## src/rtl/phold_mc_arbiter_pkg.sv

```systemverilog
// Shared MC message constants, slice widths and payload structs for the phold
// memory-controller arbiter.
package phold_mc_arbiter_pkg;

   localparam int unsigned RQ_CMD_W  = 3;
   localparam int unsigned RQ_SCMD_W = 4;
   localparam int unsigned VADR_W    = 48;
   localparam int unsigned SIZE_W    = 2;
   localparam int unsigned DATA_W    = 64;
   localparam int unsigned CNT_W     = 4;

   // Request commands
   localparam logic [RQ_CMD_W-1:0] MCAE_CMD_RD8  = 3'd1;
   localparam logic [RQ_CMD_W-1:0] MCAE_CMD_WR8  = 3'd2;
   localparam logic [RQ_CMD_W-1:0] MCAE_CMD_RD64 = 3'd3;
   localparam logic [RQ_CMD_W-1:0] MCAE_CMD_WR64 = 3'd4;

   // Response commands
   localparam logic [RQ_CMD_W-1:0] MCAE_CMD_RD_DATA   = 3'd2;
   localparam logic [RQ_CMD_W-1:0] MCAE_CMD_WR_CMP    = 3'd3;
   localparam logic [RQ_CMD_W-1:0] MCAE_CMD_RD64_DATA = 3'd7;

   typedef struct packed {
      logic [RQ_CMD_W-1:0]  cmd;
      logic [RQ_SCMD_W-1:0] scmd;
      logic [VADR_W-1:0]    vadr;
      logic [SIZE_W-1:0]    size;
      logic [DATA_W-1:0]    data;
   } mc_rq_payload_t;

   typedef struct packed {
      logic [RQ_CMD_W-1:0]  cmd;
      logic [RQ_SCMD_W-1:0] scmd;
      logic [DATA_W-1:0]    data;
   } mc_rs_payload_t;

endpackage

```

## src/rtl/phold_rr_arbiter.sv

```systemverilog
// Generic 2**NCB-way round-robin pick: first eligible index at or above ptr,
// wrapping modulo NC. Purely combinational; the pointer lives in the parent.
module phold_rr_arbiter #(
   parameter int unsigned NCB = 2
) (
   input  logic [2**NCB-1:0] elig,
   input  logic [NCB-1:0]    ptr,
   output logic [2**NCB-1:0] gnt_oh_c,
   output logic [NCB-1:0]    gnt_idx_c,
   output logic              any_c
);

   localparam int unsigned NC = 2**NCB;

   logic [NCB-1:0] cand;

   // Walk offsets from farthest to nearest so the closest eligible index wins.
   always_comb begin
      gnt_idx_c = '0;
      any_c     = 1'b0;
      cand      = '0;
      for (int k = int'(NC) - 1; k >= 0; k--) begin
         cand = ptr + NCB'(k);
         if (elig[cand]) begin
            gnt_idx_c = cand;
            any_c     = 1'b1;
         end
      end
      gnt_oh_c = any_c ? (NC'(1) << gnt_idx_c) : '0;
   end

endmodule

```

## src/rtl/phold_mc_arbiter.sv

```systemverilog
// Shares one Convey MC request/response port among 2**NCB phold cores:
// round-robin request grants, rtnctl-tag response routing, per-core outstanding limit.
module phold_mc_arbiter
   import phold_mc_arbiter_pkg::*;
#(
   parameter int unsigned NCB             = 2,
   parameter int unsigned MC_RTNCTL_WIDTH = 32,
   parameter int unsigned MAX_OUT         = 4
) (
   input  logic                                  clk,
   input  logic                                  rst_n,

   input  logic [2**NCB-1:0]                     core_rq_vld,
   input  logic [RQ_CMD_W*(2**NCB)-1:0]          core_rq_cmd,
   input  logic [RQ_SCMD_W*(2**NCB)-1:0]         core_rq_scmd,
   input  logic [VADR_W*(2**NCB)-1:0]            core_rq_vadr,
   input  logic [SIZE_W*(2**NCB)-1:0]            core_rq_size,
   input  logic [MC_RTNCTL_WIDTH*(2**NCB)-1:0]   core_rq_rtnctl,
   input  logic [DATA_W*(2**NCB)-1:0]            core_rq_data,
   output logic [2**NCB-1:0]                     mem_gnt,

   output logic [2**NCB-1:0]                     core_rs_vld,
   output logic [RQ_CMD_W-1:0]                   core_rs_cmd,
   output logic [RQ_SCMD_W-1:0]                  core_rs_scmd,
   output logic [MC_RTNCTL_WIDTH-1:0]            core_rs_rtnctl,
   output logic [DATA_W-1:0]                     core_rs_data,
   input  logic [2**NCB-1:0]                     core_rs_stall,

   output logic                                  mc_rq_vld,
   output logic [RQ_CMD_W-1:0]                   mc_rq_cmd,
   output logic [RQ_SCMD_W-1:0]                  mc_rq_scmd,
   output logic [VADR_W-1:0]                     mc_rq_vadr,
   output logic [SIZE_W-1:0]                     mc_rq_size,
   output logic [MC_RTNCTL_WIDTH-1:0]            mc_rq_rtnctl,
   output logic [DATA_W-1:0]                     mc_rq_data,
   output logic                                  mc_rq_flush,
   input  logic                                  mc_rq_stall,

   input  logic                                  mc_rs_vld,
   input  logic [RQ_CMD_W-1:0]                   mc_rs_cmd,
   input  logic [RQ_SCMD_W-1:0]                  mc_rs_scmd,
   input  logic [MC_RTNCTL_WIDTH-1:0]            mc_rs_rtnctl,
   input  logic [DATA_W-1:0]                     mc_rs_data,
   output logic                                  mc_rs_stall
);

   localparam int unsigned NC = 2**NCB;
   localparam int unsigned RW = MC_RTNCTL_WIDTH;

   logic [NC-1:0]             gnt_q, gnt_d;
   logic [NCB-1:0]            ptr_q, ptr_d;
   logic [NC-1:0][CNT_W-1:0]  out_cnt_q, out_cnt_d;
   logic                      mc_rq_vld_q, mc_rq_vld_d;
   mc_rq_payload_t            rq_q, rq_d;
   logic [RW-1:0]             rq_rtnctl_q, rq_rtnctl_d;
   logic [NC-1:0]             rs_vld_q, rs_vld_d;
   mc_rs_payload_t            rs_q, rs_d;
   logic [RW-1:0]             rs_rtnctl_q, rs_rtnctl_d;

   logic [NC-1:0]             elig_c;
   logic [NC-1:0]             pick_oh_c;
   logic [NCB-1:0]            pick_idx_c;
   logic                      pick_any_c;
   mc_rq_payload_t            sel_pl_c;
   logic [RW-1:0]             sel_rtnctl_c;
   logic                      cnt_underflow_c;

   // A core just granted is masked for one cycle while its vld drops.
   always_comb begin
      elig_c = '0;
      for (int unsigned i = 0; i < NC; i++) begin
         elig_c[i] = core_rq_vld[i] && (out_cnt_q[i] < CNT_W'(MAX_OUT)) && !gnt_q[i];
      end
   end

   phold_rr_arbiter #(
      .NCB (NCB)
   ) u_rr (
      .elig      (elig_c),
      .ptr       (ptr_q),
      .gnt_oh_c  (pick_oh_c),
      .gnt_idx_c (pick_idx_c),
      .any_c     (pick_any_c)
   );

   // Mux the winner's request fields; the low rtnctl bits carry the core tag.
   always_comb begin
      sel_pl_c     = '0;
      sel_rtnctl_c = '0;
      for (int unsigned i = 0; i < NC; i++) begin
         if (pick_oh_c[i]) begin
            sel_pl_c.cmd  = core_rq_cmd[i*RQ_CMD_W +: RQ_CMD_W];
            sel_pl_c.scmd = core_rq_scmd[i*RQ_SCMD_W +: RQ_SCMD_W];
            sel_pl_c.vadr = core_rq_vadr[i*VADR_W +: VADR_W];
            sel_pl_c.size = core_rq_size[i*SIZE_W +: SIZE_W];
            sel_pl_c.data = core_rq_data[i*DATA_W +: DATA_W];
            sel_rtnctl_c  = core_rq_rtnctl[i*RW +: RW];
         end
      end
      sel_rtnctl_c[NCB-1:0] = pick_idx_c;
   end

   always_comb begin
      gnt_d       = '0;
      mc_rq_vld_d = 1'b0;
      ptr_d       = ptr_q;
      rq_d        = rq_q;
      rq_rtnctl_d = rq_rtnctl_q;
      if (!mc_rq_stall && pick_any_c) begin
         gnt_d       = pick_oh_c;
         mc_rq_vld_d = 1'b1;
         ptr_d       = pick_idx_c + NCB'(1);
         rq_d        = sel_pl_c;
         rq_rtnctl_d = sel_rtnctl_c;
      end
   end

   // Response steering by the core tag in rtnctl; payload is broadcast.
   always_comb begin
      rs_vld_d    = '0;
      rs_d        = rs_q;
      rs_rtnctl_d = rs_rtnctl_q;
      if (mc_rs_vld) begin
         rs_vld_d    = NC'(1) << mc_rs_rtnctl[NCB-1:0];
         rs_d.cmd    = mc_rs_cmd;
         rs_d.scmd   = mc_rs_scmd;
         rs_d.data   = mc_rs_data;
         rs_rtnctl_d = mc_rs_rtnctl;
      end
   end

   // Outstanding counters track issued grants against delivered responses.
   always_comb begin
      out_cnt_d       = out_cnt_q;
      cnt_underflow_c = 1'b0;
      for (int unsigned i = 0; i < NC; i++) begin
         case ({gnt_q[i], rs_vld_q[i]})
            2'b10: out_cnt_d[i] = out_cnt_q[i] + CNT_W'(1);
            2'b01: begin
               if (out_cnt_q[i] != '0) begin
                  out_cnt_d[i] = out_cnt_q[i] - CNT_W'(1);
               end else begin
                  cnt_underflow_c = 1'b1;
               end
            end
            default: ;
         endcase
      end
   end

   always_ff @(posedge clk or negedge rst_n) begin
      if (!rst_n) begin
         gnt_q       <= '0;
         ptr_q       <= '0;
         out_cnt_q   <= '0;
         mc_rq_vld_q <= 1'b0;
         rq_q        <= '0;
         rq_rtnctl_q <= '0;
         rs_vld_q    <= '0;
         rs_q        <= '0;
         rs_rtnctl_q <= '0;
      end else begin
         gnt_q       <= gnt_d;
         ptr_q       <= ptr_d;
         out_cnt_q   <= out_cnt_d;
         mc_rq_vld_q <= mc_rq_vld_d;
         rq_q        <= rq_d;
         rq_rtnctl_q <= rq_rtnctl_d;
         rs_vld_q    <= rs_vld_d;
         rs_q        <= rs_d;
         rs_rtnctl_q <= rs_rtnctl_d;
      end
   end

   // A response for a core with nothing outstanding means a lost or duplicated tag.
   a_no_cnt_underflow: assert property (@(posedge clk) disable iff (!rst_n) !cnt_underflow_c);

   assign mem_gnt        = gnt_q;
   assign mc_rq_vld      = mc_rq_vld_q;
   assign mc_rq_cmd      = rq_q.cmd;
   assign mc_rq_scmd     = rq_q.scmd;
   assign mc_rq_vadr     = rq_q.vadr;
   assign mc_rq_size     = rq_q.size;
   assign mc_rq_data     = rq_q.data;
   assign mc_rq_rtnctl   = rq_rtnctl_q;
   assign mc_rq_flush    = 1'b0;

   assign core_rs_vld    = rs_vld_q;
   assign core_rs_cmd    = rs_q.cmd;
   assign core_rs_scmd   = rs_q.scmd;
   assign core_rs_data   = rs_q.data;
   assign core_rs_rtnctl = rs_rtnctl_q;
   assign mc_rs_stall    = |core_rs_stall;

endmodule

```

## config.mk

```make
export PLATFORM = asap7
export DESIGN_NAME = phold_mc_arbiter
export DESIGN_NICKNAME = d
export VERILOG_FILES = /design/src/rtl/phold_mc_arbiter_pkg.sv /design/src/rtl/phold_rr_arbiter.sv /design/src/rtl/phold_mc_arbiter.sv
export SDC_FILE = /design/constraint.sdc
export NUM_CORES = 1
export LEC_CHECK = 0
export ABC_AREA = 1
export BUFFER_PORTS_ARGS = -buffer_cell BUFx2_ASAP7_75t_R
export CORE_MARGIN = 2
export CORE_UTILIZATION = 34
export CORNER = WC
export CTS_CLUSTER_SIZE = 10
export DETAILED_ROUTE_END_ITERATION = 16
export HOLD_SLACK_MARGIN = 2.0
export SYNTH_ARGS = -nofsm -noshare
export SYNTH_HDL_FRONTEND = slang
export SYNTH_SLANG_ARGS = --single-unit
```

## constraint.sdc

```tcl
# times in ps, capacitances in fF
create_clock -name clk -period 800 [get_ports clk]
set_input_delay 160 -clock clk [delete_from_list [all_inputs] [get_ports clk]]
set_output_delay 160 -clock clk [all_outputs]
set_load 5 [all_outputs]
```

## asap7_excerpts/config.mk

```make
# Excerpt of asap7/config.mk
# The design's config.mk overrides what is set with ?=.
export DONT_USE_CELLS          = *x1p*_ASAP7* *xp*_ASAP7*
export DONT_USE_CELLS          += SDF* ICG*
export PLACE_DENSITY ?= 0.60
export MIN_ROUTING_LAYER       ?= M2
export MIN_CLK_ROUTING_LAYER   ?= M4
export MAX_ROUTING_LAYER       ?= M7
```

## asap7_excerpts/tech.lef

```lef
# Excerpt of asap7/lef/asap7_tech_1x_201209.lef
LAYER M2
  TYPE ROUTING ;
  DIRECTION HORIZONTAL ;
  WIDTH 0.018 ;
  PITCH 0.045 0.036 ;
END M2
LAYER M3
  TYPE ROUTING ;
  DIRECTION VERTICAL ;
  PITCH 0.036 ;
  WIDTH 0.018 ;
END M3
LAYER M4
  TYPE ROUTING ;
  DIRECTION HORIZONTAL ;
  PITCH 0.048 ;
  WIDTH 0.024 ;
END M4
LAYER M5
  TYPE ROUTING ;
  DIRECTION VERTICAL ;
  PITCH 0.048 ;
  WIDTH 0.024 ;
END M5
LAYER M6
  TYPE ROUTING ;
  DIRECTION HORIZONTAL ;
  PITCH 0.064 ;
  WIDTH 0.032 ;
END M6
LAYER M7
  TYPE ROUTING ;
  DIRECTION VERTICAL ;
  PITCH 0.064 ;
  WIDTH 0.032 ;
  TYPE ROUTING ;
  DIRECTION VERTICAL ;
END M7
# Excerpt of asap7/lef/asap7sc7p5t_28_R_1x_220121a.lef
SITE asap7sc7p5t
  CLASS CORE ;
  SIZE 0.054 BY 0.270 ;
END asap7sc7p5t
```

## asap7_excerpts/setRC.tcl

```tcl
# Excerpt of asap7/setRC.tcl
# Resistance in kohm and capacitance in fF, per um of wire. Final timing uses extracted values instead.
set_layer_rc -layer M2 -resistance 4.62311E-02 -capacitance 1.84542E-01
set_layer_rc -layer M3 -resistance 3.63251E-02 -capacitance 1.53955E-01
set_layer_rc -layer M4 -resistance 2.03083E-02 -capacitance 1.89434E-01
set_layer_rc -layer M5 -resistance 1.93005E-02 -capacitance 1.71593E-01
set_layer_rc -layer M6 -resistance 1.18619E-02 -capacitance 1.76146E-01
set_layer_rc -layer M7 -resistance 1.25311E-02 -capacitance 1.47030E-01
set_wire_rc -signal -resistance 3.23151E-02 -capacitance 1.73323E-01
set_wire_rc -clock -resistance 5.13971E-02 -capacitance 1.44549E-01
```

## asap7_excerpts/cells.lib

```liberty
/* An excerpt, not the whole library; the values are those that the flow read. It holds, for a
   selection of cell families, the type with the most total area after synthesis of run 1. Some
   cells of the worst setup path after layout of run 1 are included. Some of that path's arcs have
   their delay table, with only the index points near the path's slews and loads. Of an arc's
   conditions, only those that set its delay on the path are kept. The other tables are samples, cut
   to their first index points. Units and nominal conditions, the same in each file, are given once.
   Everything else is left out. */
/* asap7/lib/NLDM/asap7sc7p5t_AO_RVT_SS_nldm_211120.lib.gz */
library (asap7sc7p5t_AO_RVT_SS_nldm_211120) {
  delay_model : table_lookup;
  capacitive_load_unit (1,ff);
  leakage_power_unit : "1pW";
  time_unit : "1ps";
  voltage_unit : "1V";
  nom_temperature : 100;
  nom_voltage : 0.63;
  operating_conditions (PVT_0P63V_100C) {
    process : 1;
    temperature : 100;
    voltage : 0.63;
  }
  cell (AOI21x1_ASAP7_75t_R) {
    area : 0.11664;
    leakage_power () {
      value : 1808.77;
    }
    pin (Y) {
      direction : output;
      function : "(!A1 * !B) + (!A2 * !B)";
      max_capacitance : 23.04;
    }
    pin (A1) {
      direction : input;
      capacitance : 1.02945;
    }
    pin (A2) {
      direction : input;
      capacitance : 0.885352;
    }
    pin (B) {
      direction : input;
      capacitance : 1.06635;
    }
  }
}
/* asap7/lib/NLDM/asap7sc7p5t_INVBUF_RVT_SS_nldm_220122.lib.gz */
library (asap7sc7p5t_INVBUF_RVT_SS_nldm_211120) {
  lu_table_template (delay_template_7x7_x1) {
    variable_1 : input_net_transition;
    variable_2 : total_output_net_capacitance;
  }
  cell (BUFx6f_ASAP7_75t_R) {
    area : 0.1458;
    pin (Y) {
      direction : output;
      function : "A";
      max_capacitance : 184.32;
      timing () {
        related_pin : "A";
        timing_sense : positive_unate;
        timing_type : combinational;
        cell_rise (delay_template_7x7_x1) {
          index_1 ("20, 40, 80");
          index_2 ("23.04, 46.08, 92.16");
          values ( \
            "49.2132, 74.2049, 123.891", \
            "55.8653, 80.8319, 130.511", \
            "65.4894, 90.5078, 140.126" \
          );
        }
      }
    }
    pin (A) {
      direction : input;
      capacitance : 1.11924;
    }
  }
  cell (INVx1_ASAP7_75t_R) {
    area : 0.04374;
    leakage_power () {
      value : 707.158;
    }
    pin (Y) {
      direction : output;
      function : "!A";
      max_capacitance : 46.08;
    }
    pin (A) {
      direction : input;
      capacitance : 0.578766;
    }
  }
}
/* asap7/lib/NLDM/asap7sc7p5t_OA_RVT_SS_nldm_211120.lib.gz */
library (asap7sc7p5t_OA_RVT_SS_nldm_211120) {
  lu_table_template (delay_template_7x7_x1) {
    variable_1 : input_net_transition;
    variable_2 : total_output_net_capacitance;
  }
  cell (OAI21x1_ASAP7_75t_R) {
    area : 0.11664;
    pin (Y) {
      direction : output;
      function : "(!A1 * !A2) + (!B)";
      max_capacitance : 46.08;
      timing () {
        related_pin : "B";
        timing_sense : negative_unate;
        timing_type : combinational;
        when : "(!A1 * A2)";
        cell_rise (delay_template_7x7_x1) {
          index_1 ("20, 40");
          index_2 ("1.44, 2.88, 5.76");
          values ( \
            "16.0985, 20.9088, 30.3401", \
            "21.4782, 27.9025, 37.7898" \
          );
        }
      }
    }
    pin (A1) {
      direction : input;
      capacitance : 1.02824;
    }
    pin (A2) {
      direction : input;
      capacitance : 0.874367;
    }
    pin (B) {
      direction : input;
      capacitance : 1.16756;
    }
  }
}
/* asap7/lib/NLDM/asap7sc7p5t_SEQ_RVT_SS_nldm_220123.lib */
library (asap7sc7p5t_SEQ_RVT_SS_nldm_220123) {
  lu_table_template (delay_template_7x7) {
    variable_1 : input_net_transition;
    variable_2 : total_output_net_capacitance;
  }
  power_lut_template (passive_power_template_7x1) {
    variable_1 : input_transition_time;
  }
  cell (DFFASRHQNx1_ASAP7_75t_R) {
    area : 0.37908;
    leakage_power () {
      value : 4004.39;
    }
    pin (QN) {
      direction : output;
      function : "IQN";
      max_capacitance : 46.08;
      timing () {
        related_pin : "CLK";
        timing_sense : non_unate;
        timing_type : rising_edge;
        cell_fall (delay_template_7x7) {
          index_1 ("10, 20");
          index_2 ("2.88, 5.76, 11.52");
          values ( \
            "105.75, 126.286, 158.988", \
            "109.433, 129.978, 162.66" \
          );
        }
      }
    }
    pin (CLK) {
      direction : input;
      capacitance : 0.433982;
      internal_power () {
        when : "(!D * !RESETN * !SETN * !QN)";
        rise_power (passive_power_template_7x1) {
          index_1 ("5, 10");
          values ( \
            "0.212268, 0.210696" \
          );
        }
      }
    }
    pin (D) {
      direction : input;
      capacitance : 0.527811;
    }
    pin (RESETN) {
      direction : input;
      capacitance : 0.704025;
    }
    pin (SETN) {
      direction : input;
      capacitance : 1.02641;
    }
    ff (IQN,IQNN) {
      clear : "!SETN";
      clocked_on : "CLK";
      next_state : "!D";
      preset : "!RESETN";
    }
  }
}
/* asap7/lib/NLDM/asap7sc7p5t_SIMPLE_RVT_SS_nldm_211120.lib.gz */
library (asap7sc7p5t_SIMPLE_RVT_SS_nldm_211120) {
  lu_table_template (delay_template_7x7_x1) {
    variable_1 : input_net_transition;
    variable_2 : total_output_net_capacitance;
  }
  power_lut_template (power_template_7x7_x1) {
    variable_1 : input_transition_time;
    variable_2 : total_output_net_capacitance;
  }
  cell (AND2x2_ASAP7_75t_R) {
    area : 0.08748;
    pin (Y) {
      direction : output;
      function : "(A * B)";
      max_capacitance : 92.16;
      timing () {
        related_pin : "B";
        timing_sense : positive_unate;
        timing_type : combinational;
        cell_rise (delay_template_7x7_x1) {
          index_1 ("10, 20");
          index_2 ("2.88, 5.76, 11.52");
          values ( \
            "35.3243, 45.3045, 64.2141", \
            "38.5289, 48.544, 67.4141" \
          );
        }
      }
    }
    pin (A) {
      direction : input;
      capacitance : 0.447496;
    }
    pin (B) {
      direction : input;
      capacitance : 0.490388;
    }
  }
  cell (NAND2x1_ASAP7_75t_R) {
    area : 0.08748;
    pin (Y) {
      direction : output;
      function : "(!A) + (!B)";
      max_capacitance : 46.08;
      timing () {
        related_pin : "A";
        timing_sense : negative_unate;
        timing_type : combinational;
        cell_rise (delay_template_7x7_x1) {
          index_1 ("10, 20, 40, 80");
          index_2 ("1.44, 2.88, 5.76, 11.52");
          values ( \
            "21.5823, 30.9931, 49.4975, 86.3887", \
            "25.1208, 34.5319, 53.1347, 90.0094", \
            "32.5429, 42.1174, 60.3528, 97.3364", \
            "44.0199, 56.3233, 75.6876, 112.783" \
          );
        }
      }
    }
    pin (A) {
      direction : input;
      capacitance : 0.924899;
    }
    pin (B) {
      direction : input;
      capacitance : 0.924444;
    }
  }
  cell (NOR2x1_ASAP7_75t_R) {
    area : 0.08748;
    leakage_power () {
      value : 1352.53;
    }
    pin (Y) {
      direction : output;
      function : "(!A * !B)";
      max_capacitance : 46.08;
      internal_power () {
        related_pin : "B";
        rise_power (power_template_7x7_x1) {
          index_1 ("5, 10");
          index_2 ("0.72, 1.44");
          values ( \
            "0.179063, 0.181669", \
            "0.174262, 0.177388" \
          );
        }
      }
    }
    pin (A) {
      direction : input;
      capacitance : 0.940205;
    }
    pin (B) {
      direction : input;
      capacitance : 0.955654;
    }
  }
}
```

**Yosys cells after proc, flatten, opt, wreduce, memory -nomap -nowiden**

Index checks and enable logic that the tools add are counted.

- Flip-flop bits (word level): 283
- Input port bits: 727
- Output and inout port bits: 267
- Word-level logic and storage cells: 115

- Add/subtract/negate cells: 12
- Magnitude comparators: 8
- Eq/ne operators: 12
- Shift operators: 2
- Mux-type cells: 36
- Reduce and logical (&&, ||, !) cells: 27

Operators with widths:

| operator | count |
|---|---|
| 121-bit 2-to-1 mux | 4 |
| 32-bit 2-to-1 mux | 4 |
| 4-bit case mux with 2 select lines | 4 |
| 4-bit 2-to-1 mux | 7 |
| 4-bit by 1-bit adder with 4-bit output (second input constant) | 4 |
| 4-bit by 3-bit < comparator with 1-bit output (second input constant) | 4 |
| 4-bit nonzero test | 4 |
| 4-bit by 1-bit subtractor with 4-bit output (second input constant) | 4 |
| 2-bit by 3-bit < comparator with 1-bit output (second input constant) | 4 |
| 1-bit logical AND | 9 |
| 1-bit 2-to-1 mux | 9 |
| 1-bit binary-select mux with 2-bit select | 4 |
| 2-bit by 1-bit == test with 1-bit output (second input constant) | 4 |
| 2-bit == test (second input constant) | 4 |
| 2-bit 2-to-1 mux | 4 |
| 2-bit inequality test (second input constant) | 4 |
| 2-bit AND reduction | 4 |
| 2-bit nonzero test | 4 |
| 1-bit by 2-bit left shift with 4-bit output (first input constant) | 2 |
| 1-bit zero test | 5 |
| 2-bit by 1-bit adder with 2-bit output (second input constant) | 2 |
| 2-bit adder (second input constant) | 2 |
| 4-bit OR reduction | 1 |

**Depth between registers and ports, before layout**

Gate-level depths: netlist of run 1.

- Depth after elaboration: 15
- Depth in mapped cells: 15
- Depth with buffers taken out: 11

**Cells and area by module**

Synthesis of run 1 repeated with hierarchy kept, for this count alone.

- Cell total of the unflattened synthesis: 2139
- Area total of the unflattened synthesis: 264.627 sq um

Modules (own cells, without submodules):

| module | times used | cells an instance | area each (sq um) | sequential area each (sq um) |
|---|---|---|---|---|
| phold_mc_arbiter | 1 | 2079 | 258.562 | 107.280 |
| phold_rr_arbiter | 1 | 60 | 6.065 | 0.000 |

**Worst setup path after synthesis of run 1**

Ideal clock, no wire load.

- Path kind: input port to flip-flop
- Start: in core_rq_vld[1]
- End: reg rq_rtnctl_q[4], in the netlist mc_rq_rtnctl[4]
- Library setup time: 37.6 ps
- Arrival: 535.4 ps
- Data required time: 762.4 ps
- Slack: 226.9 ps
- Stages: 14
- Path buffers: 3
- Cell sequence: NAND2x1 OAI21x1 NAND2x1 OR2x2 NAND2x1 INVx1 AOI21x1 OAI21x1 BUFx6f BUFx12f BUFx6f NOR2x1 NOR3x1 AOI21x1

- Cells in the longest elaborated chain, start to end: 14
- Elaborated cells between the ends (all ways): 25
- Those cells by class: shift (1); mux (21); reduce/logical (3)

RTL lines:

| element | RTL line | RTL |
|---|---|---|
| from (decl) | phold_mc_arbiter.sv:13 | `input logic [2**NCB-1:0] core_rq_vld,` |
| 1-bit logical AND * (2 in a row) | phold_mc_arbiter.sv:72 | `elig_c[i] = core_rq_vld[i] && (out_cnt_q[i] < CNT_W'(MAX_OUT)) && !gnt_q[i];` |
| 1-bit binary-select mux with 2-bit select | phold_rr_arbiter.sv:24 | `if (elig[cand]) begin` |
| 1-bit 2-to-1 mux (not written as such) | phold_rr_arbiter.sv:24 |  |
| 2-bit 2-to-1 mux (4 in a row) | phold_rr_arbiter.sv:24 |  |
| 1-bit by 2-bit left shift with 4-bit output | phold_rr_arbiter.sv:29 | `gnt_oh_c = any_c ? (NC'(1) << gnt_idx_c) : '0;` |
| 4-bit 2-to-1 mux | phold_rr_arbiter.sv:29 |  |
| 32-bit 2-to-1 mux (4 in a row) | phold_mc_arbiter.sv:91 | `if (pick_oh_c[i]) begin` |
| to (signal assigned) | phold_mc_arbiter.sv:168 | `rq_rtnctl_q <= rq_rtnctl_d;` |
| to (decl) | phold_mc_arbiter.sv:55 | `logic [RW-1:0] rq_rtnctl_q, rq_rtnctl_d;` |

Every way passes the cells marked *; elsewhere a longest branch is shown, timed or not. The select of a mux whose other input is x is not followed.
A chain may end at the register's enable or synchronous reset.

**Worst setup path after layout of run 1**

- Start: reg ptr_q[0]
- End: reg rq_q (netlist bit mc_rq_data[41])

- Cells in the longest elaborated chain, start to end: 13
- Elaborated cells between the ends (all ways): 26
- Those cells by class: add/sub (3); shift (1); mux (21); reduce/logical (1)

RTL lines:

| element | RTL line | RTL |
|---|---|---|
| from (decl) | phold_mc_arbiter.sv:51 | `logic [NCB-1:0] ptr_q, ptr_d;` |
| from (signal assigned) | phold_mc_arbiter.sv:164 | `ptr_q <= ptr_d;` |
| 2-bit adder | phold_rr_arbiter.sv:23 | `cand = ptr + NCB'(k);` |
| 1-bit binary-select mux with 2-bit select | phold_rr_arbiter.sv:24 |  |
| 1-bit 2-to-1 mux (not written as such) | phold_rr_arbiter.sv:24 |  |
| 2-bit 2-to-1 mux (4 in a row) | phold_rr_arbiter.sv:24 |  |
| 1-bit by 2-bit left shift with 4-bit output | phold_rr_arbiter.sv:29 |  |
| 4-bit 2-to-1 mux | phold_rr_arbiter.sv:29 |  |
| 121-bit 2-to-1 mux (4 in a row) | phold_mc_arbiter.sv:91 |  |
| to (signal assigned) | phold_mc_arbiter.sv:167 | `rq_q <= rq_d;` |
| to (decl) | phold_mc_arbiter.sv:54 | `mc_rq_payload_t rq_q, rq_d;` |

Parallel ways exist; a longest one is shown, timed or not. The select of a mux whose other input is x is not followed.

**Use of the excerpt's cells after synthesis of run 1**

Instances and area:

| cell type | count | area (sq um) |
|---|---|---|
| DFFASRHQNx1 | 283 | 107.280 |
| NOR2x1 | 677 | 59.224 |
| AOI21x1 | 310 | 36.158 |
| INVx1 | 748 | 32.718 |
| BUFx6f | 18 | 2.624 |
| NAND2x1 | 26 | 2.274 |
| OAI21x1 | 15 | 1.750 |
| AND2x2 | 7 | 0.612 |
| types not in the excerpt (24) | 479 | 58.743 |
| total | 2563 | 301.383 |

**Cell delays on the worst setup path of the routed design of run 1**

Loads are pin plus wire capacitance. Wire resistance can move a delay away from a plain table lookup.

- Path kind: flip-flop to flip-flop
- Launch clock arrival: 133.1 ps

Arcs:

| cell type | timing arc | edge in and out | input wire delay (ps) | slew at the input (ps) | fanout | load capacitance (fF) | cell delay (ps) | output arrival (ps) |
|---|---|---|---|---|---|---|---|---|
| DFFASRHQNx1 | CLK->QN | rise->fall | 0.0 | 17.1 | 7 | 8.92 | 146.3 | 279.4 |
| BUFx2 | A->Y | fall->fall | 1.3 | 122.0 | 3 | 3.48 | 65.6 | 346.3 |
| OAI21x1 | B->Y | fall->rise | 0.2 | 29.2 | 2 | 2.10 | 21.0 | 367.5 |
| NAND2x1 | A->Y | rise->fall | 0.2 | 50.4 | 2 | 1.99 | 26.9 | 394.6 |
| NAND2x1 | A->Y | fall->rise | 0.2 | 31.8 | 4 | 4.02 | 46.2 | 441.0 |
| OR2x2 | A->Y | rise->rise | 0.3 | 70.1 | 2 | 1.55 | 48.1 | 489.4 |
| AND2x2 | B->Y | rise->rise | 0.1 | 19.7 | 2 | 4.42 | 43.6 | 533.1 |
| BUFx6f | A->Y | rise->rise | 0.2 | 40.0 | 18 | 23.57 | 50.1 | 583.4 |
| BUFx6f | A->Y | rise->rise | 13.2 | 78.7 | 45 | 52.86 | 71.9 | 668.5 |
| NOR2x1 | B->Y | rise->fall | 44.0 | 197.1 | 1 | 1.32 | 50.9 | 763.5 |
| AOI21x1 | B->Y | fall->rise | 0.2 | 53.4 | 1 | 0.72 | 26.7 | 790.4 |

- Arrival: 790.4 ps
- Data required time: 889.8 ps
- Slack: 99.4 ps

==> results.json, run 1 <==
{
  "syn-cell-area_um2": 301,
  "p_int_mw": 1.46,
  "fmax_ghz": 1.43,
  "rsz0062_at_grt": "no",
  "start_kind": "flip-flop",
  "power_switching_mw": 1.66,
  "worstPathRequired_ps": 890,
  "grt_pass1_vias": 22854,
  "mostFrequentLayoutCell": "BUFx2",
  "cts_hold_buf": 0,
  "cp_max_fo": 45,
  "finClkSkew_ps": 16.6,
  "area_growth_syn_to_layout_pct": 32.5,
  "die-height_um": 33.8,
  "first_iter_violations": 406,
  "cts-root-buf": "BUFx8",
  "yosysSeqAreaShare_pct": 35.6,
  "setup_ws_ps": 99.4,
  "cts_tree": "built",
  "crit_path_end_kind": "flip-flop",
  "setup-violations-final": 0,
  "gp_congestion": 0.613,
  "start_util_pct": 34.5,
  "nets": 4543,
  "post-cts-setup-buffers": 0,
  "port_buffers": 984,
  "ys_seq_elements": 283,
  "n_antenna_cell": 0,
  "synth_cells": 2563,
  "grt-ovfl-total": 0,
  "p_per_area_mw_per_mm2": 7810,
  "drc_errors": 0,
  "drtAntennaViolNets": 0,
  "period_share_pct": 87.6,
  "drtPass1Iterations": 4,
  "crit_path_max_incr_delay_ps": 146,
  "slew_headroom_pct": 8.35,
  "clkTransAtPathRegs_ps": 17,
  "hold_class": "input pin to asynchronous set/reset pin",
  "grt_max_degree": 83,
  "p_comb_share_pct": 70.8,
  "pre_cts_ws_ps": 86.5,
  "nFillCells": 4835,
  "postSynthAreaPerCell_um2": 0.118,
  "routed_wl_mm": 11.0,
  "die_width_um": 33.8,
  "cp.arrival_ps": 790,
  "cap_violations": 0,
  "cts_sinks": 283,
  "maxSlewViolCount": 0,
  "clock_latency_ps": 135,
  "drive_gt1_share_pct": 31.0,
  "core_um2": 874,
  "cts_buffer_depth": 3,
  "numCtsBuffers": 34,
  "period_needed_ps": 701,
  "finalSetupTns_ps": 0,
  "mostFrequentLayoutCells": "BUFx2 (1016), INVx1 (748), NOR2x1 (677)",
  "leakage_nw": 3800,
  "io_pins": 994,
  "yosys.cell_types.count": 32,
  "clkPwrFrac_pct": 11.6,
  "switching_share_pct": 53.1,
  "grt_pass1_wl_mm": 15.3,
  "seqPwrFrac_pct": 17.6,
  "vias_per_cell": 6.10,
  "dp_hpwl_mm": 9.38,
  "crit_chain": "BUFx2, OAI21x1, NAND2x1, NAND2x1, OR2x2, AND2x2, BUFx6f, BUFx6f, NOR2x1, AOI21x1",
  "rows": 109,
  "dr_total_vias": 24931,
  "irDropWorstVdd_v": 0.00299,
  "grt_usage_pct": 11.2,
  "critPathSlowestCell": "DFFASRHQNx1",
  "die_area_mm2": 0.00114,
  "outcome": "completed",
  "cts_resized": 0,
  "wire_per_inst_um": 2.70,
  "tightest_slew_ps": 293,
  "hold_violations": 0,
  "yosys_warnings": 1,
  "worstSetupPathType": "flip-flop to flip-flop",
  "fin_util_pct": 45.7,
  "cts-htree-levels": 2
}
cell families after synthesis:
logic type | synth area share (%)
other cells | 0.0290
xor+xnor | 0.697
flops | 35.6
simple gates | 31.7
fa+ha+maj | 0.271
buf+inv | 15.3
compound gates | 16.4
stage by stage:
step                      std cells  cell area, um2  hold slack [ps]  power [mW]
after CTS                      4087             399             36.5        3.15
after floorplan                2845             314             81.1        2.41
after global placement         4049             388             84.9        2.78
final                          4087             399             35.3        3.12
after detailed placement       4049             388             85.9        2.78
after global routing           4087             399             29.7        3.27
synthesized netlist by cell type (all sizes together):
| library cell | number | share of area, % |
|---|---|---|
| FA | 4 | 0.27 |
| OR4 | 3 | 0.10 |
| NOR2 | 728 | 22 |
| TIEHI | 1 | 0.015 |
| AO21 | 116 | 3.4 |
| NOR3 | 151 | 8.0 |
| OR2 | 2 | 0.058 |
| OA21 | 11 | 0.37 |
| NAND3 | 2 | 0.11 |
| AND2 | 7 | 0.20 |
| XNOR2 | 5 | 0.27 |
| AOI211 | 1 | 0.058 |
| BUF | 126 | 4.4 |
| NAND2 | 26 | 0.75 |
| INV | 751 | 11 |
| OR3 | 2 | 0.058 |
| AND3 | 5 | 0.15 |
| TIELO | 1 | 0.015 |
| AOI21 | 310 | 12 |
| OAI21 | 15 | 0.58 |
| XOR2 | 8 | 0.43 |
| AO32 | 1 | 0.039 |
| AND4 | 4 | 0.14 |
| DFFASRHQN | 283 | 36 |
flip-flops by register name (all words and copies together), names as in the netlist, 4 cells and up:
register / count
core_rs_data: 64
mc_rq_scmd: 4
core_rs_scmd: 4
mc_rq_vadr: 48
mc_rq_data: 64
core_rs_rtnctl: 32
mc_rq_rtnctl: 32
core_rs_vld: 4
mem_gnt: 4
out_cnt_q: 16
routing by layer:
layer / track usage, % / part of all wire [%] / wire length [um] / vias to the layer above
M3: 17.7 / 37 / 4070 / 1821
M4: 9.30 / 18 / 1990 / 609
M6: 0 / 0 / 0 / 16
M2: 22.0 / 33 / 3660 / 12821
M7: 0 / 0.0091 / 1 / -
M1: - / - / - / 9646
M5: 7.68 / 12 / 1330 / 18
power by group through the flow:
stage | registers (mW) | clock network (mW) | logic, mW
3_3_place_gp | 0.553 | 0 | 2.22
2_1_floorplan | 0.547 | 0 | 1.87
3_5_place_dp | 0.554 | 0 | 2.23
4_1_cts | 0.550 | 0.368 | 2.23
5_1_grt | 0.555 | 0.381 | 2.33
6_report | 0.549 | 0.363 | 2.21
final timing paths:
kind	start	endpoint	slack, ps	depth (start not counted)
min in group clk	mc_rs_data[38]	core_rs_data[38]	55	2
worst min-delay path	rst_n	mc_rq_vadr[15]	35	1
worst max register to register	ptr_q[0]	mc_rq_data[41]	99	10
max in group asynchronous	rst_n	core_rs_data[31]	536	2
worst min register to register	mc_rq_rtnctl[0]	mc_rq_rtnctl[0]	85	1
worst max-delay path	ptr_q[0]	mc_rq_data[41]	99	10
final cells by class:
cell class | count | area [um2] | area share (%)
tie | 284 | 12.4 | 3.11
tap | 273 | 7.96 | 1.99
sequential | 283 | 107 | 26.9
multi-input combinational | 1401 | 148 | 37.0
clock buffer | 34 | 10.2 | 2.55
clock inverter | 4 | 1.25 | 0.314
timing repair buffer | 1057 | 79.3 | 19.9
inverter | 751 | 33.0 | 8.26
critical path, delay by kind of cell, from the launching register on:
family                 cells  cell delay, ps
and+or+nand+nor            5             216
buffers and inverters      3             188
DFF                        1             146
AOI/OAI and AO/OA          2              48
Note: power is estimated with default switching activity, not from simulation.
==> run 2: changes to the inputs <==
==> constraint.sdc (replaced) <==
# times in ps, capacitances in fF
create_clock -name clk -period 860 [get_ports clk]
set_input_delay 43 -clock clk [delete_from_list [all_inputs] [get_ports clk]]
set_output_delay 43 -clock clk [all_outputs]
set_load 2 [all_outputs]
==> run 2 against run 1 <==
  * Total power grew 4.0%
  * Non-clock buffer count grew 1095
  * Worst hold slack got worse by 32 ps
  * Sequential power decreased by 6.7%
  * First-iteration DRC count is 13% higher
  * Sequential share of layout area fell by 4.5 points
  * Cell count rose by 27%
  * Combinational power is 8% higher
  * Register-to-register slack lost 11 ps
  * Critical path type unchanged
==> results.json, run 2 (synthesis results as in run 1) <==
{
  "outcome": "completed",
  "drc_errors": 0,
  "p_per_area_mw_per_mm2": 6780,
  "cap_violations": 0,
  "cts_buffer_depth": 3,
  "die_area_mm2": 0.00114,
  "worstPathRequired_ps": 951,
  "min_to": "mc_rq_vadr[18]",
  "grt_max_degree": 95,
  "crit_path_end_kind": "flip-flop",
  "mostFrequentLayoutCells": "BUFx2 (2115), INVx1 (748), NOR2x1 (677)",
  "drtAntennaViolNets": 0,
  "die_width_um": 33.8,
  "nFillCells": 4765,
  "r2r-start": "ptr_q[0]",
  "first_iter_violations": 460,
  "start_util_pct": 34.5,
  "port_buffers": 984,
  "wire_per_inst_um": 2.30,
  "hold_class": "input pin to flip-flop",
  "rows": 109,
  "grt_pass1_vias": 27000,
  "worst-r2r-cell-count": 13,
  "cts_tree": "built",
  "pre_cts_ws_ps": 146,
  "power_switching_mw": 1.54,
  "rrSetupSlack_ps": 88,
  "worstSetupPathType": "flip-flop to flip-flop",
  "cts-root-buf": "BUFx8",
  "maxSlewViolCount": 0,
  "grt_usage_pct": 11.9,
  "total_power_mw": 3.25,
  "numCtsBuffers": 34,
  "period_share_pct": 89.7,
  "mostFrequentLayoutCell": "BUFx2",
  "clock_latency_ps": 136,
  "area_growth_syn_to_layout_pct": 58.9,
  "irDropWorstVdd_v": 0.00310,
  "gr-usage-m3_pct": 21.3,
  "gp_congestion": 0.611,
  "tightest_slew_ps": 256,
  "leakage_nw": 4870,
  "drive_gt1_share_pct": 46.4,
  "dp_hpwl_mm": 9.34,
  "core_um2": 874,
  "busiest_layer": "M2",
  "globalRoutem2Util_pct": 23.8,
  "m4_usage_pct": 8.36,
  "nets": 5638,
  "setup_ws_ps": 88.4,
  "fmax_ghz": 1.30,
  "timing.rr.end": "mc_rq_rtnctl[2]",
  "finClkSkew_ps": 17.3,
  "die-height_um": 33.8,
  "grt_pass1_wl_mm": 16.7,
  "fin_util_pct": 54.8,
  "period_needed_ps": 772,
  "hold_violations": 0,
  "n_antenna_cell": 0,
  "clkPwrFrac_pct": 10.5,
  "p_int_mw": 1.70,
  "clkTransAtPathRegs_ps": 17,
  "finalSetupTns_ps": 0,
  "cts-htree-levels": 2,
  "setup-violations-final": 0,
  "switching_share_pct": 47.6,
  "rsz0062_at_grt": "no",
  "slew_headroom_pct": 19.9,
  "routed_wl_mm": 11.9,
  "seqPwrFrac_pct": 15.8,
  "start_kind": "flip-flop",
  "cts_sinks": 283,
  "io_pins": 994,
  "cp_max_fo": 34,
  "hold_slack_ps": 3.68,
  "hold_path_startpoint": "core_rq_vadr[114]",
  "grt-ovfl-total": 0,
  "dr_total_vias": 30473,
  "p_comb_share_pct": 73.8,
  "vias_per_cell": 5.88,
  "drtPass1Iterations": 5,
  "cp.arrival_ps": 862,
  "min_path_cells": 6
}
run 2: cell count changes in the layout (fill, tap and decap cells not counted):
cell and delta:
BUFx2 +1099, BUFx6f -9, BUFx5 +7, BUFx8 +1
BUFx3 -3
run 2: area by class of cell:
type,instances,area (um2),share of cell area [%]
inverters,751,33.0,6.89
repair buffers,2152,159,33.2
clock inverters,4,1.25,0.262
flip-flops and latches,283,107,22.4
tie cells,284,12.4,2.59
well taps,273,7.96,1.66
clock buffers,34,10.2,2.12
multi-input cells,1401,148,30.9
run 2: power by group through the flow:
stage	sequential (mW)	clock (mW)	combinational (mW)
final	0.512	0.340	2.39
after global routing	0.517	0.356	2.52
after CTS	0.511	0.343	2.22
after detailed placement	0.515	0	1.93
after global placement	0.514	0	1.92
after floorplan	0.509	0	1.61
run 2: worst max path at each step:
stage / cells past startpoint / to / slack (ps) / startpoint
floorplan: 14 / mc_rq_data[60] / 317 / ptr_q[0]
global placement: 10 / mc_rq_vadr[47] / 148 / ptr_q[0]
detailed placement: 10 / mc_rq_data[40] / 146 / ptr_q[0]
CTS: 13 / mc_rq_scmd[0] / 89 / ptr_q[0]
global route: 13 / mc_rq_vadr[43] / 46 / ptr_q[0]
finish: 13 / mc_rq_rtnctl[2] / 88 / ptr_q[0]
run 2: critical path, cell delays in order (launching register included):
cell and delay [ps]:
DFFASRHQNx1 140, BUFx2 66, OAI21x1 23, NAND2x1 34
NAND2x1 48, OAI21x1 36, NOR2x1 31, NOR2x1 35
NOR2x2 71, BUFx5 104, AOI21x1 31, BUFx2 38
AOI21x1 16, BUFx2 31
run 2: repair_timing:
item / 4_1_cts / 5_1_grt
endpoints found under the hold margin: 329 / 123
setup buffers: 0 / 0
hold buffers: 815 / 294
run 2: metal layers:
metal	wire [um]	vias to the layer above
M7	0	-
M6	0	14
M5	968	22
M4	2000	598
M3	5080	2325
M2	3840	15678
M1	-	11836
run 2: per-stage QoR:
| step | instances | cell area, um2 |
|---|---|---|
| 6_report | 5182 | 479 |
| 3_5_place_dp | 4035 | 387 |
| 2_1_floorplan | 2845 | 314 |
| 4_1_cts | 4888 | 457 |
| 3_3_place_gp | 4035 | 387 |
| 5_1_grt | 5182 | 479 |
==> run 3: changes to the inputs <==
clock period = 630 ps   (was 860 ps; I/O delays follow)
==> run 3 against run 2 <==
  * Maximum frequency increased by 25%
  * Non-clock buffer count up 720
  * Design area is 12% higher
  * Cell count increased by 14%
  * Die area unchanged
  * Core utilization increased by 6.3 points
  * Clock power is 38% higher
  * Routed wire length grew 20%
  * Largest cell class unchanged
==> results.json, run 3 (synthesis results as in run 1) <==
{
  "outcome": "completed",
  "maxSlewViolCount": 0,
  "grt_max_degree": 68,
  "fin_util_pct": 61.1,
  "port_buffers": 984,
  "switching_share_pct": 50.1,
  "cts_buffer_depth": 3,
  "crit_path_max_incr_delay_ps": 91,
  "mostFrequentLayoutCell": "BUFx2",
  "grt_usage_pct": 12.0,
  "busiest_layer": "M2",
  "leakage_nw": 5600,
  "numCtsBuffers": 34,
  "tightest_slew_ps": 232,
  "worst-r2r-cell-count": 13,
  "irDropWorstVdd_v": 0.00393,
  "hold_violations": 0,
  "clock_latency_ps": 136,
  "n_antenna_cell": 0,
  "cp_max_fo": 14,
  "final_cells": 5902,
  "clkTransAtPathRegs_ps": 17,
  "cts-root-buf": "BUFx8",
  "finClkSkew_ps": 17.1,
  "vias_per_cell": 6.11,
  "io_pins": 994,
  "critPathBufInv": 4,
  "die_width_um": 33.8,
  "p_comb_share_pct": 71.9,
  "globalRoutem2Util_pct": 23.8,
  "fmax_ghz": 1.63,
  "die-height_um": 33.8,
  "min_path_cells": 6,
  "period_needed_ps": 615,
  "dr_total_vias": 36070,
  "total_power_mw": 4.15,
  "crit_top_cell": "NAND2x1",
  "grt-ovfl-total": 0,
  "p_int_mw": 2.06,
  "power_switching_mw": 2.08,
  "wire_per_inst_um": 2.42,
  "nets": 6358,
  "routed_wl_mm": 14.3,
  "worstPathRequired_ps": 718,
  "m4_usage_pct": 8.08,
  "dpl.cell_count": 4057,
  "dp_hpwl_mm": 9.50,
  "cts_sinks": 283,
  "setup-violations-final": 0,
  "period_share_pct": 97.6,
  "drive_gt1_share_pct": 53.3,
  "first_iter_violations": 503,
  "worstSetupPathType": "flip-flop to flip-flop",
  "rsz0062_at_grt": "yes",
  "drc_errors": 0,
  "slew_headroom_pct": 27.5,
  "hold_class": "input pin to flip-flop",
  "die_area_mm2": 0.00114,
  "grt_pass1_wl_mm": 16.8,
  "rows": 109,
  "core_um2": 874,
  "cp.depth": 13,
  "place_area_um2": 389,
  "mostFrequentLayoutCells": "BUFx2 (2813), INVx1 (748), NOR2x1 (677)",
  "finalSetupTns_ps": 0,
  "cts_tree": "built",
  "drtPass1Iterations": 4,
  "cp.arrival_ps": 703,
  "p_per_area_mw_per_mm2": 7760,
  "gr-usage-m3_pct": 21.7,
  "crit_chain": "BUFx6f, XNOR2x1, NAND2x1, INVx1, NAND2x1, NAND2x1, AOI21x1, OAI21x1, BUFx6f, BUFx3, NOR2x1, NOR3x1, AOI21x1",
  "start_util_pct": 34.5,
  "crit_path_end_kind": "flip-flop",
  "grt_pass1_vias": 27152,
  "critPathSlowestCell": "DFFASRHQNx1",
  "gp_congestion": 0.611,
  "cp_top_family": "buffers and inverters",
  "area_growth_syn_to_layout_pct": 77.2,
  "cts-htree-levels": 2,
  "drtAntennaViolNets": 0,
  "final_area_um2": 534,
  "seqPwrFrac_pct": 16.8,
  "cap_violations": 0,
  "start_kind": "flip-flop",
  "clkPwrFrac_pct": 11.3
}
[run 3: power by group through the flow]
stage	sequential [mW]	combinational (mW)	clock [mW]
floorplan	0.694	2.20	0
global placement	0.698	2.69	0
detailed placement	0.699	2.70	0
CTS	0.693	2.83	0.474
global route	0.702	3.10	0.490
finish	0.695	2.98	0.470
[run 3: final cells by class]
cell class | count | area [um2]
repair buffers | 2872 | 214
fillers | 3736 | 340
clock inverters | 4 | 1.66
multi-input cells | 1401 | 148
inverters | 751 | 33.0
flip-flops and latches | 283 | 107
tie cells | 284 | 12.4
well taps | 273 | 7.96
clock buffers | 34 | 10.2
[run 3: layer usage]
metal / routed length, um / vias up
M2: 4140 / 18367
M5: 1130 / 16
M7: 9 / -
M1: - / 13275
M3: 6520 / 3653
M6: 2 / 12
M4: 2460 / 747
[run 3: final timing paths]
kind / from / end / slack, ps
worst max-delay path: ptr_q[0] / mc_rq_vadr[23] / 15
worst min-delay path: core_rq_data[169] / mc_rq_data[41] / 3
worst max register to register: ptr_q[0] / mc_rq_vadr[23] / 15
worst min register to register: mc_rq_rtnctl[0] / mc_rq_rtnctl[0] / 86
max in group asynchronous: rst_n / core_rs_rtnctl[12] / 515
min in group asynchronous: rst_n / mc_rq_data[61] / 17
[run 3: worst register-to-register path: cells and delay by family, from the launching register on]
kind	cells	stage delay (ps)
buffers and inverters	4	194
AND/OR/NAND/NOR	5	146
AO/OA/AOI/OAI	3	85
XOR/XNOR	1	53
flip-flops	1	91
[run 3: repair_timing]
item | CTS | global route
endpoints found under the hold margin | 320 | 247
hold buffers | 821 | 981
setup buffers | 0 | 5
endpoints found under the setup margin | 0 | 143
[run 3: metrics by stage]
| stage | setup WS, ps | hold WS, ps |
|---|---|---|
| after floorplan | 86.7 | 3.25 |
| after global placement | 20.4 | 53.1 |
| after global routing | -9.68 | 1.22 |
| final | 14.9 | 2.58 |
| after detailed placement | 14.3 | 52.9 |
| after CTS | 2.87 | -53.7 |
